## src/rtl/mic_sample_ram_writer.sv

```systemverilog
// mic_sample_ram_writer: gathers one sample per mic into a frame, packs two per word,
// and writes frames into a ping-pong RAM buffer with host-acknowledged ready flags.
module mic_sample_ram_writer #(
  parameter int MIC_N  = 2,
  parameter int ADDR_W = 10
) (
  input  logic                 clk,
  input  logic                 reset,
  input  logic                 enable,
  input  logic [16*MIC_N-1:0]  sample_data,
  input  logic [MIC_N-1:0]     sample_valid,
  input  logic [1:0]           host_ack,
  input  logic                 clear_status,
  output logic [ADDR_W-1:0]    ram_address,
  output logic                 ram_chipselect,
  output logic                 ram_write,
  output logic [31:0]          ram_writedata,
  output logic [3:0]           ram_byteenable,
  output logic [1:0]           buf_ready,
  output logic                 buf_overflow,
  output logic                 frame_overrun,
  output logic [31:0]          frame_count
);
  localparam int WPF = (MIC_N + 1) / 2;
  localparam int IW  = WPF > 1 ? $clog2(WPF) : 1;

  if (((1 << (ADDR_W - 1)) % WPF) != 0) begin : g_bad_geometry
    $error("RAM half size must be a multiple of words per frame");
  end

  typedef enum logic {IDLE, WRITE} state_t;

  state_t                 state;
  logic [IW-1:0]          idx;
  logic [ADDR_W-1:0]      wr_ptr;
  logic [16*MIC_N-1:0]    cap;
  logic [MIC_N-1:0]       mask, new_mask;
  logic [32*WPF-1:0]      nxt_f, shd_f;
  logic                   done, dup, last, busy, accept, drop;
  logic [ADDR_W-2:0]      lo;
  logic                   h;

  // nxt_f is the frame as it stands after this cycle's valids, so a frame
  // completing now can be written out on the very next cycle
  for (genvar k = 0; k < MIC_N; k++) begin : g_ch
    assign nxt_f[16*k +: 16] = (enable && sample_valid[k]) ? sample_data[16*k +: 16] : cap[16*k +: 16];
  end
  if (MIC_N % 2) begin : g_pad
    assign nxt_f[32*WPF-1 -: 16] = 16'h0000;
  end

  assign new_mask = enable ? (mask | sample_valid) : '0;
  assign done     = enable && (&new_mask);
  assign dup      = enable && (|(mask & sample_valid));
  assign last     = (state == WRITE) && (idx == IW'(WPF - 1));
  assign busy     = (state == WRITE) && !last;
  assign accept   = done && !busy;
  assign drop     = done && busy;
  assign lo       = ram_address[ADDR_W-2:0];
  assign h        = ram_address[ADDR_W-1];

  always_ff @(posedge clk or posedge reset)
    if (reset) begin
      mask <= '0;
      cap  <= '0;
    end else begin
      mask <= done ? '0 : new_mask;
      cap  <= nxt_f[16*MIC_N-1:0];
    end

  always_ff @(posedge clk or posedge reset)
    if (reset) begin
      state          <= IDLE;
      idx            <= '0;
      wr_ptr         <= '0;
      shd_f          <= '0;
      ram_address    <= '0;
      ram_chipselect <= 1'b0;
      ram_write      <= 1'b0;
      ram_writedata  <= '0;
      ram_byteenable <= '0;
      buf_ready      <= '0;
      buf_overflow   <= 1'b0;
      frame_overrun  <= 1'b0;
      frame_count    <= '0;
    end else begin
      if (accept || busy) begin
        state          <= WRITE;
        idx            <= accept ? '0 : idx + 1'b1;
        ram_address    <= wr_ptr;
        wr_ptr         <= wr_ptr + 1'b1;
        ram_chipselect <= 1'b1;
        ram_write      <= 1'b1;
        ram_byteenable <= 4'hF;
        ram_writedata  <= accept ? nxt_f[31:0] : shd_f[32*(int'(idx)+1) +: 32];
      end else begin
        state          <= IDLE;
        ram_chipselect <= 1'b0;
        ram_write      <= 1'b0;
        ram_byteenable <= 4'h0;
      end
      if (accept) shd_f <= nxt_f;
      if (last) frame_count <= frame_count + 1'b1;
      // flags are set from the write currently on the bus; sets beat clears
      buf_ready     <= (buf_ready & ~host_ack) | ((ram_write && (&lo)) ? (2'b01 << h) : 2'b00);
      buf_overflow  <= (buf_overflow & ~clear_status) | (ram_write && (lo == '0) && buf_ready[h]);
      frame_overrun <= (frame_overrun & ~clear_status) | dup | drop;
    end
endmodule

```

## config.mk

```make
export PLATFORM = ihp-sg13g2
export DESIGN_NAME = mic_sample_ram_writer
export DESIGN_NICKNAME = d
export VERILOG_FILES = /design/src/rtl/mic_sample_ram_writer.sv
export SDC_FILE = /design/constraint.sdc
export NUM_CORES = 1
export LEC_CHECK = 0
export BUFFER_PORTS_ARGS = -buffer_cell sg13g2_buf_2
export CORE_ASPECT_RATIO = 0.7
export CORE_MARGIN = 24
export CORE_UTILIZATION = 48
export DETAILED_ROUTE_END_ITERATION = 6
export PLACE_DENSITY = 0.75
export SLEW_MARGIN = 25
export SYNTH_ARGS = -nofsm -noshare
export SYNTH_HDL_FRONTEND = slang
export SYNTH_SLANG_ARGS = --single-unit
```

## constraint.sdc

```tcl
create_clock -name clk -period 2.55 [get_ports clk]
set_clock_uncertainty 0.2 [all_clocks]
set_input_delay 0.1275 -clock clk [delete_from_list [all_inputs] [get_ports clk]]
set_output_delay 0.1275 -clock clk [all_outputs]
set_load 0.02 [all_outputs]
```

# After elaboration in Yosys (flattened, before gate mapping)
# Cells that the tools add are included.
totals:
  elab_cells: 61
  ff_bits: 160
classes:
  bitwise: 12
  n_lt_le_gt_ge: 1
  mux: 11
  shifts: 2
  reduce_logical: 18
  add_sub_neg: 4
ops:
  columns: ["op", "count"]
  rows:
  - ["adder 32 x 1 -> 32 bit, second input constant", 1]
  - ["two-way mux 16 bit", 2]
  - ["two-way mux 32 bit", 1]
  - ["variable part select 32 x 8 -> 32 bit", 1]
  - ["logical AND 1 bit", 11]
  - ["adder 10 x 1 -> 10 bit, second input constant", 1]
  - ["logical NOT 9 bit", 1]
  - ["AND reduction 9 bit", 1]
  - ["two-way mux 2 bit", 3]
  - ["bitwise AND 2 bit", 2]
  - ["two-way mux 1 bit", 4]
  - ["two-way mux 4 bit", 1]
  - ["OR 2 bit", 2]
  - ["OR 1 bit", 3]
  - ["adder 1 x 1 -> 2 bit, second input constant", 1]
  - ["bitwise AND 1 bit", 2]
  - ["logical NOT 1 bit", 2]
  - ["< comparator 1 x 2 -> 1 bit, second input constant", 1]
  - ["inverter 1 bit", 2]
  - ["inverter 2 bit", 1]
  - ["AND reduction 2 bit", 1]
  - ["OR reduction 2 bit", 1]
  - ["<< shifter 1 x 1 -> 2 bit, first input constant", 1]
  - ["adder 1 bit, second input constant", 1]
  - ["logical OR 1 bit", 1]

# Logic depth before layout (Yosys ltp)
# Gate-level depths: netlist (run 1).
depth:
  depth_word: 8
  depth_mapped: 6
  depth_no_buf: 4

# Least setup slack after synthesis (run 1)
# Ideal clock, no wire load.
synth_timing:
  path_kind: "register to register"
  startpoint: "register ram_byteenable[2] (netlist name)"
  endpoint: "register frame_count[24]"
  path_slack_ps: 1190
  required_ps: 2225
  t_arrival_ps: 1035
  path_stages_with_launch: 6
  path_buffers: 1
  cell_sequence: "dfrbpq_1 -> nor2b_2 -> nand3_1 -> buf_4 -> nor4_1 -> xor2_1"
synth_rtl:
  columns: ["item", "line_no", "text"]
  rows:
  - ["end signal, assigned", "103", "if (last) frame_count <= frame_count + 1'b1;"]
  - ["end, declared", "22", "output logic [31:0] frame_count"]

# Worst setup path in the final report (run 1)
layout_timing:
  startpoint: "input enable"
  endpoint: "register ram_writedata[10]"
layout_via:
  elab_chain_len: 5
layout_lines:
  columns: ["item", "line_no", "text"]
  rows:
  - ["start, declared", "9", "input logic enable,"]
  - ["two-way mux 2 bit", "52", "assign new_mask = enable ? (mask | sample_valid) : '0;"]
  - ["AND reduction 2 bit", "53", "assign done = enable && (&new_mask);"]
  - ["logical AND 1 bit", "53", null]
  - ["logical AND 1 bit", "57", "assign accept = done && !busy;"]
  - ["two-way mux 32 bit / logical OR 1 bit (equally long branches)", "95, 87", null]
  - ["end signal, assigned", "95", "ram_writedata <= accept ? nxt_f[31:0] : shd_f[32*(int'(idx)+1) +: 32];"]
  - ["end, declared", "17", "output logic [31:0] ram_writedata,"]
# Parallel ways exist; a longest one is shown, timed or not.
# A chain may end at the register's enable or synchronous reset.

==> results of run 1 <==
## timing repair
| action | 4_1_cts | 5_1_grt |
|---|---|---|
| endpoints found under the hold margin | 74 | 0 |
| setup buffers | 0 | 0 |
| hold buffers | 48 | 0 |
## how the worst max path moves through the flow
stage	from	to
CTS	enable	ram_writedata[13]$_DFFE_PP0P_
global placement	enable	wr_ptr[9]$_DFFE_PP0P_
finish	enable	ram_writedata[10]$_DFFE_PP0P_
global route	enable	wr_ptr[9]$_DFFE_PP0P_
detailed placement	enable	ram_writedata[13]$_DFFE_PP0P_
floorplan	reset	buf_overflow$_DFF_PP0_
## critical path: cells and delay by family
family,cells,cell delay (ps)
buf+inv,4,890
compound gates,2,520
mux,1,200
## cells by family (layout without fill, tap and decap cells)
kind of cell	after synthesis	in the layout	share of synthesized area
xor gates and xnor gates	42	42	0.0662
and+or+nand+nor	90	90	0.0972
muxes	73	73	0.144
DFF	124	124	0.660
buffers and inverters	33	278	0.0256
AOI/OAI and AO/OA	7	7	0.00690
## where the power goes
part	total [mW]	internal (mW)	switching [mW]
Clock	2.59	1.86	0.727
Sequential	3.21	3.06	0.147
Combinational	0.707	0.361	0.346
## per-stage QoR
stage / setup WS, ps / cell area, um2 / hold WS, ps
3_3_place_gp: 939 / 10500 / 62.4
2_1_floorplan: 927 / 9200 / -14.4
6_report: 857 / 12800 / 76.8
3_5_place_dp: 873 / 10500 / 67.2
4_1_cts: 896 / 12800 / 44.2
5_1_grt: 736 / 12800 / 51.9
## cells in the final DEF, fill, tap and decap left out, types with 15 or more instances in the layout
| cell | synthesis | layout |
|---|---|---|
| xor2_1 | 16 | 16 |
| buf_2 | 8 | 129 |
| xnor2_1 | 26 | 26 |
| inv_1 | 14 | 17 |
| buf_16 | 0 | 16 |
| buf_8 | 0 | 33 |
| buf_1 | 10 | 34 |
| mux2_1 | 73 | 73 |
| dlygate4sd3_1 | 0 | 48 |
| nand2_1 | 15 | 15 |
| dfrbpq_1 | 124 | 124 |
## metal layers
layer   routed length [um]  share of wire  vias to the layer above  global-route usage
Metal4                 226          0.012                        0                   0
Metal3                8650           0.46                       27               0.124
Metal1                   -              -                     1881                   -
Metal2               10100           0.53                     1648               0.176
Metal5                   0              0                        -                   0
## layout make-up
cell class | instances | share of cell area
Sequential cell | 124 | 0.476
Multi-Input combinational cell | 212 | 0.226
Timing Repair Buffer | 211 | 0.172
Clock buffer | 49 | 0.118
Inverter | 14 | 0.00611
Clock inverter | 4 | 0.00170
## registers in the layout, indices dropped and copies added (netlist names)
name            flops
ram_byteenable      1
buf_overflow        1
wr_ptr             10
idx                 1
cap                32
frame_overrun       1
mask                2
buf_ready           2
ram_writedata      32
ram_address        10
frame_count        32
==> impl_metrics.csv, run 1 <==
group,metric,value,unit
power_and_ir_drop,vdd.ir_drop.worst,4.29,mV
clock_tree,numCtsBuffers,49,
critical_path,critPathMostFrequentCell,"buf_2",
logic_synthesis,synth.area.top_cells,"dfrbpq_1 (66%), mux2_1 (14%), xnor2_1 (4.1%), xor2_1 (2.5%), nor4_1 (1.7%)",
sta,finalCritPeriodShare,0.664,
grt,antenna_found_initial,0,
placed_design,place_congestion,0.534,
clock_tree,clockBufferDepth,3,
route,drtPass1Iterations,4,
die,tapCellCount,0,
route,wl,19000,um
sta,finalCriticalPeriod,1690,ps
placed_design,portBuffers,123,
critical_path,worst-r2r-setup-slack,890,ps
clock_tree,clock_sinks,124,
die,dieArea,0.0350,mm2
route,ant_nets,0,
clock_tree,clk_latency,370,ps
critical_path,crit_slowest_cell,"o21ai_1",
grt,gr-total-overflow,0,
sta,max_freq,591,MHz
logic_synthesis,synth_ff_type,"dfrbpq_1",
finish,antenna_cells,0,
min_path,whs_path_depth,1,
power_and_ir_drop,finalPower,6.50,mW
placed_design,dp_hpwl,13800,um
logic_synthesis,synth_most_common_cell,"dfrbpq_1",
power_and_ir_drop,p_per_area,509,mW/mm2
critical_path,critPathArrivalTime,1730,ps
logic_synthesis,netlist_top_cells_count,"dfrbpq_1 (124), mux2_1 (73), xnor2_1 (26)",
grt,grt_pass1_wl,28400,um
sta,drv_fanout,1,
route,drc,0,
critical_path,worstSetupPathType,"input port to flip-flop",
placed_design,dp.cells,513,
logic_synthesis,yosysTopAreaCellShare,0.660,
critical_path,worstPathCellList,"dlygate4sd3_1 -> buf_2 -> o21ai_1 -> o21ai_1 -> buf_2 -> buf_2 -> mux2_1",
finish,fillers,736,
logic_synthesis,yosysUniqueCellTypes,22,
logic_synthesis,netlist_area,0.00920,mm2
sta,tightest_slew,486,ps
sta,drv_slew,0,
critical_path,cp.required,2590,ps
clock_tree,clock-root-buffer,"buf_8",
logic_synthesis,ys_warn_count,2,
grt,grt_max_degree,17,
die,fp.coreArea,0.0181,mm2
min_path,hold_end,"wr_ptr[9]$_DFFE_PP0P_",
critical_path,critPathMaxFanout,8,
logic_synthesis,syn_nets,409,
outcome,status,"finished with violations",
critical_path,r2r-start,"mask[1]$_DFF_PP0_",
sta,timing.slew.headroom,0.806,
min_path,holdCritStartpoint,"wr_ptr[9]$_DFFE_PP0P_",
finish,final_nets,652,
die,die_y,164,um
finish,final_layout_size_suffix_gt1_frac,0.296,
logic_synthesis,yosysTopAreaCell,"dfrbpq_1",
critical_path,cp-start-kind,"input port",
route,drtIter0Drc,185,
logic_synthesis,syn_avg_cell_area,24.9,um2
clock_tree,clk_pin_slew,20,ps
critical_path,ff2ff_path_depth,5,
min_path,hold_class,"flip-flop to flip-flop",
critical_path,reg2reg_to,"ram_writedata[10]$_DFFE_PP0P_",
critical_path,cp-end-kind,"flip-flop",
route,wl_per_cell,30.9,um
die,rows,29,
finish,multi_input_area,0.00289,mm2
grt,grt_pass1_vias,3881,
sta,setup-violations-final,0,
clock_tree,cts_tree,"built",
logic_synthesis,synthCells,369,
finish,final_cells,614,
power_and_ir_drop,p_leak,460,nW
clock_tree,ctsResizeCount,0,
finish,regArea,0.00607,mm2
die,io_pins,124,
route,vias,3556,
logic_synthesis,ys_ff_latch,124,
job,maxCapViolations,0,
clock_tree,htree_levels,5,
sta,rsz0062_at_grt,"false",
sta,hold_violations,0,
finish,final_core_util,0.706,
route,viasPerCell,5.79,
logic_synthesis,synth.yosys.seq_area_share,0.660,
outcome,violations,"max-fanout violations",
finish,synthToLayoutAreaGrowth,38.8,%
sta,final.setup.tns,0,ps
die,die_w,213,um
critical_path,max_stage_delay,420,ps
grt,track_usage,0.0736,
die,initial_utilization,0.508,
Power figures use the tool's default switching activity.
==> run 2: changes to the inputs <==
--- a/config.mk
+++ b/config.mk
@@ -8,9 +8,9 @@
 export BUFFER_PORTS_ARGS = -buffer_cell sg13g2_buf_2
 export CORE_ASPECT_RATIO = 0.7
 export CORE_MARGIN = 24
-export CORE_UTILIZATION = 48
+export CORE_UTILIZATION = 54
 export DETAILED_ROUTE_END_ITERATION = 6
-export PLACE_DENSITY = 0.75
+export PLACE_DENSITY = 0.8
 export SLEW_MARGIN = 25
 export SYNTH_ARGS = -nofsm -noshare
 export SYNTH_HDL_FRONTEND = slang
==> constraint.sdc (replaced) <==
create_clock -name clk -period 1.7 [get_ports clk]
set_clock_uncertainty 0.2 [all_clocks]
set_input_delay 0.085 -clock clk [delete_from_list [all_inputs] [get_ports clk]]
set_output_delay 0.085 -clock clk [all_outputs]
set_load 0.02 [all_outputs]
==> run 2 against run 1 <==
Against the previous run:
- the flow still finishes with violations (max-fanout violations)
- critical path depth fell by 2
- global-route usage rose by 0.79 points
- highest routed layer is now Metal5
- worst setup slack got worse by 720 ps
- die area fell by 8.3%
- count of clock-buffer cells in the layout did not move
- hold slack got worse by 12 ps
- clock power rose by 51%
- critical path type is now flip-flop to flip-flop
- core utilization rose by 6.7 points
- first-iteration DRC count fell by 11%
- total power rose by 50%
- sequential power rose by 50%
- via count rose by 2.8%
==> impl_metrics.csv, run 2 (synthesized netlist as in run 1, its figures left out) <==
group,metric,value,unit
outcome,status,"finished with violations",
outcome,violations,"max-fanout violations",
power_and_ir_drop,finalPower,9.77,mW
critical_path,cp.required,1730,ps
placed_design,portBuffers,123,
route,vias,3654,
sta,setup-violations-final,0,
finish,reg_top3,"cap: 32 flops, frame_count: 32 flops, ram_writedata: 32 flops",
die,rows,28,
die,initial_utilization,0.557,
critical_path,critPathArrivalTime,1600,ps
critical_path,critPathMaxFanout,6,
clock_tree,numCtsBuffers,49,
min_path,hold_class,"input port to flip-flop",
finish,final_cells,616,
sta,finalCritPeriodShare,0.922,
clock_tree,clock_sinks,124,
finish,final_core_util,0.773,
critical_path,worstSetupPathType,"flip-flop to flip-flop",
route,viasPerCell,5.93,
placed_design,dp.cells,518,
critical_path,crit_end,"frame_count[20]$_DFFE_PP0P_",
grt,track_usage,0.0814,
die,fp.coreArea,0.0165,mm2
power_and_ir_drop,swShare,0.190,
clock_tree,cts_tree,"built",
grt,antenna_found_initial,0,
die,die_w,204,um
power_and_ir_drop,p_switching,1.85,mW
sta,drv_fanout,1,
critical_path,r2r-start,"frame_count[6]$_DFFE_PP0P_",
critical_path,cp-end-kind,"flip-flop",
power_and_ir_drop,p_per_area,765,mW/mm2
finish,layout_commonest_cell,"buf_2",
sta,rsz0062_at_grt,"false",
route,ant_nets,0,
finish,final_nets,654,
placed_design,pre_cts_slack,164,ps
clock_tree,clk_pin_slew,20,ps
critical_path,crit_path_start,"frame_count[6]$_DFFE_PP0P_",
clock_tree,htree_levels,5,
grt,grt_pass1_wl,29500,um
power_and_ir_drop,internal-power,7.91,mW
placed_design,dp_hpwl,13700,um
route,wl,19400,um
critical_path,ff2ff_path_depth,5,
finish,synthToLayoutAreaGrowth,38.7,%
finish,antenna_cells,0,
sta,drv_slew,0,
grt,grt_pass1_vias,3993,
critical_path,worst-r2r-setup-slack,130,ps
placed_design,place_congestion,0.544,
grt,grt_max_degree,17,
critical_path,cp-start-kind,"flip-flop",
sta,finalCriticalPeriod,1570,ps
sta,tightest_slew,364,ps
route,wl_per_cell,31.5,um
finish,design_area,0.0128,mm2
route,drc,0,
clock_tree,clk_latency,360,ps
finish,fillers,576,
die,dieArea,0.0321,mm2
grt,gr-total-overflow,0,
job,maxCapViolations,0,
sta,final.setup.tns,0,ps
power_and_ir_drop,power_frac_clock,0.400,
sta,hold_violations,0,
power_and_ir_drop,vdd.ir_drop.worst,10.9,mV
route,drtPass1Iterations,5,
sta,timing.slew.headroom,0.855,
clock_tree,clockBufferDepth,3,
die,tapCellCount,0,
route,routed-wl-metal4,378,um
power_and_ir_drop,p_seq_frac,0.493,
die,die_y,157,um
route,wl_metal3,8540,um
route,route.layer.metal2.wl,10500,um
placed_design,placed_area,0.0105,mm2
finish,final_layout_size_suffix_gt1_frac,0.294,
sta,holdWs,64.5,ps
finish,final_cell_mix,"buf_2 (127), dfrbpq_1 (124), mux2_1 (73)",
sta,fin_ws,132,ps
critical_path,reg2reg_to,"frame_count[20]$_DFFE_PP0P_",
sta,max_freq,638,MHz
power_and_ir_drop,power_frac_comb,0.107,
die,io_pins,124,
route,drtIter0Drc,165,
power_and_ir_drop,p_leak,366,nW
clock_tree,clock-root-buffer,"buf_8",
clock_tree,ctsResizeCount,0,
## run 2: cell count changes in the layout (fill, tap and decap cells not counted), sizes merged
cell | before | now
buf | 212 | 217
dlygate4sd3 | 48 | 45
## run 2: cell type report
class,instances,area (um2),area share
Sequential cell,124,6070,0.476
Multi-Input combinational cell,212,2890,0.227
Timing Repair Buffer,213,2190,0.172
Clock buffer,49,1500,0.118
Inverter,14,78.0,0.00611
Clock inverter,4,21.8,0.00171
## run 2: how the worst min path moves through the flow
stage / start / end / slack [ps] / cells past startpoint
final: clear_status / buf_overflow$_DFF_PP0_ / 60 / 3
after global routing: clear_status / buf_overflow$_DFF_PP0_ / 60 / 3
after CTS: clear_status / buf_overflow$_DFF_PP0_ / 50 / 3
after detailed placement: clear_status / buf_overflow$_DFF_PP0_ / 40 / 2
after global placement: clear_status / buf_overflow$_DFF_PP0_ / 40 / 2
after floorplan: sample_valid[0] / mask[1]$_DFF_PP0_ / -60 / 1
## run 2: critical path, cell delays in order, from the launching register on
cell      delay [ps]
dfrbpq_1         230
and4_1           230
nand4_1          350
buf_1            180
nor3_1           130
xnor2_1          110
## run 2: power by group through the flow
stage	logic (mW)	clock network [mW]	registers, mW
after floorplan	0.386	0	4.97
after global placement	0.957	0	4.82
after detailed placement	0.977	0	4.83
after CTS	1.06	3.92	4.82
after global routing	1.13	4.09	4.86
final	1.05	3.90	4.82
## run 2: per-layer routing
layer | vias up | global-route usage | share of wire
Metal5 | - | 0 | 0.00010
Metal4 | 2 | 0.000708 | 0.019
Metal3 | 63 | 0.126 | 0.44
Metal2 | 1703 | 0.209 | 0.54
Metal1 | 1886 | - | -
## run 2: timing repair
item	in CTS	in global routing
hold buffers	45	0
setup buffers	0	0
hold endpoints to repair	86	0
==> run 3: changes to the inputs <==
==> constraint.sdc (replaced) <==
create_clock -name clk -period 1.6 [get_ports clk]
set_clock_uncertainty 0.2 [all_clocks]
set_input_delay 0.08 -clock clk [delete_from_list [all_inputs] [get_ports clk]]
set_output_delay 0.08 -clock clk [all_outputs]
set_load 0.02 [all_outputs]
==> run 3 against run 2 <==
Against the previous run:
- clock power grew 5.9%
- register-to-register slack lost 30 ps
- worst setup slack lost 27 ps
- global-route usage grew 0.098 points
- design area grew 0.50%
- count of clock-buffer cells in the layout is the same
- critical path depth is the same
- core utilization grew 0.38 points
- via count grew 1.6%
- sequential share of layout area shrank 0.24 points
- critical endpoint is now ram_writedata[15]$_DFFE_PP0P_
- highest routed layer is now Metal4
- the run still ends with max-fanout violations unresolved
==> impl_metrics.csv, run 3 (synthesized netlist as in run 1, its figures left out) <==
group,metric,value,unit
outcome,status,"finished with violations",
outcome,violations,"max-fanout violations",
placed_design,place_congestion,0.540,
route,drc,0,
finish,final_layout_size_suffix_gt1_frac,0.289,
route,drtIter0Drc,183,
finish,reg_top3,"cap: 32 flops, frame_count: 32 flops, ram_writedata: 32 flops",
route,ant_nets,0,
clock_tree,clock_sinks,124,
clock_tree,clk_latency,360,ps
die,io_pins,124,
route,drtPass1Iterations,4,
finish,final_cell_mix,"buf_2 (127), dfrbpq_1 (124), mux2_1 (73)",
placed_design,dp_hpwl,13600,um
power_and_ir_drop,vdd.ir_drop.worst,8.93,mV
grt,track_usage,0.0824,
finish,final_nets,660,
critical_path,critPathMaxFanout,7,
route,route.layer.metal2.wl,10700,um
power_and_ir_drop,power_frac_comb,0.109,
finish,fillers,587,
power_and_ir_drop,power_frac_clock,0.399,
route,wl_metal3,8580,um
die,dieArea,0.0321,mm2
finish,layout_commonest_cell,"buf_2",
die,die_y,157,um
sta,finalCriticalPeriod,1500,ps
job,maxCapViolations,0,
grt,antenna_found_initial,0,
critical_path,cp-start-kind,"flip-flop",
power_and_ir_drop,p_per_area,809,mW/mm2
critical_path,cp-end-kind,"flip-flop",
power_and_ir_drop,p_leak,361,nW
power_and_ir_drop,internal-power,8.42,mW
sta,timing.slew.headroom,0.905,
critical_path,worstSetupPathType,"flip-flop to flip-flop",
die,fp.coreArea,0.0165,mm2
route,wl,19400,um
die,die_w,204,um
clock_tree,cts_tree,"built",
grt,grt_pass1_vias,4045,
route,viasPerCell,5.97,
sta,tightest_slew,238,ps
die,initial_utilization,0.557,
finish,antenna_cells,0,
placed_design,portBuffers,123,
finish,synthToLayoutAreaGrowth,39.4,%
clock_tree,clockBufferDepth,3,
clock_tree,clock-root-buffer,"buf_8",
die,rows,28,
sta,finalCritPeriodShare,0.934,
clock_tree,clk_pin_slew,20,ps
finish,final_core_util,0.777,
sta,rsz0062_at_grt,"false",
clock_tree,htree_levels,5,
power_and_ir_drop,p_switching,1.95,mW
sta,setup-violations-final,0,
critical_path,cp.required,1640,ps
grt,grt_max_degree,17,
power_and_ir_drop,p_seq_frac,0.493,
critical_path,critPathArrivalTime,1530,ps
grt,gr-total-overflow,0,
route,routed-wl-metal4,112,um
power_and_ir_drop,swShare,0.188,
route,wl_per_cell,31.2,um
sta,final.setup.tns,0,ps
sta,drv_fanout,1,
placed_design,pre_cts_slack,140,ps
grt,grt_pass1_wl,29700,um
sta,max_freq,669,MHz
die,tapCellCount,0,
clock_tree,numCtsBuffers,49,
sta,hold_violations,0,
route,vias,3711,
clock_tree,ctsResizeCount,0,
min_path,hold_class,"input port to flip-flop",
sta,drv_slew,0,
sta,fin_ws,105,ps
run 3: final timing paths:
kind / endpoint / from / slack (ps) / cells after the start
setup reg to reg: ram_writedata[15]$_DFFE_PP0P_ / mask[1]$_DFF_PP0_ / 100 / 5
max in group asynchronous: frame_count[2]$_DFFE_PP0P_ / reset / 500 / 5
setup / recovery: ram_writedata[15]$_DFFE_PP0P_ / mask[1]$_DFF_PP0_ / 100 / 5
hold / removal: buf_overflow$_DFF_PP0_ / clear_status / 60 / 3
min in group asynchronous: cap[3]$_DFF_PP0_ / reset / 290 / 4
hold reg to reg: wr_ptr[9]$_DFFE_PP0P_ / wr_ptr[9]$_DFFE_PP0P_ / 80 / 1
run 3: cell type report:
class,count,area (um2),area share
sequential,124,6070,0.474
multi-input combinational,212,2890,0.225
timing repair buffer,219,2260,0.176
clock buffer,49,1500,0.117
inverter,14,78.0,0.00608
clock inverter,4,21.8,0.00170
run 3: repair_timing:
action,CTS,global route
hold buffers,48,0
setup buffers,0,0
endpoints found under the hold margin,77,0
run 3: through the flow:
| stage | power (mW) | instance area [um2] | hold WS [ps] | cells |
|---|---|---|---|---|
| after floorplan | 5.69 | 9200 | -61.9 | 369 |
| after global placement | 6.14 | 10500 | 33.2 | 521 |
| after detailed placement | 6.18 | 10500 | 34.5 | 521 |
| after CTS | 10.4 | 12800 | 49.3 | 622 |
| after global routing | 10.7 | 12800 | 62.3 | 622 |
| final | 10.4 | 12800 | 61.2 | 622 |
run 3: worst max-delay path: stages, from the launching register on:
cell	delay, ps
dfrbpq_1	200
o21ai_1	120
o21ai_1	230
buf_1	190
buf_1	220
mux2_1	210
run 3: power groups by stage:
| stage | Combinational (mW) | Clock, mW | Sequential, mW |
|---|---|---|---|
| after global placement | 1.02 | 0 | 5.12 |
| after detailed placement | 1.04 | 0 | 5.14 |
| final | 1.13 | 4.13 | 5.11 |
| after global routing | 1.22 | 4.33 | 5.16 |
| after CTS | 1.14 | 4.14 | 5.11 |
| after floorplan | 0.411 | 0 | 5.28 |
run 3: per-layer routing:
metal | track usage | up-vias | share of wire
Metal1 | - | 1902 | -
Metal2 | 0.210 | 1767 | 0.55
Metal3 | 0.130 | 42 | 0.44
Metal4 | 0 | 0 | 0.0058
Metal5 | 0 | - | 0
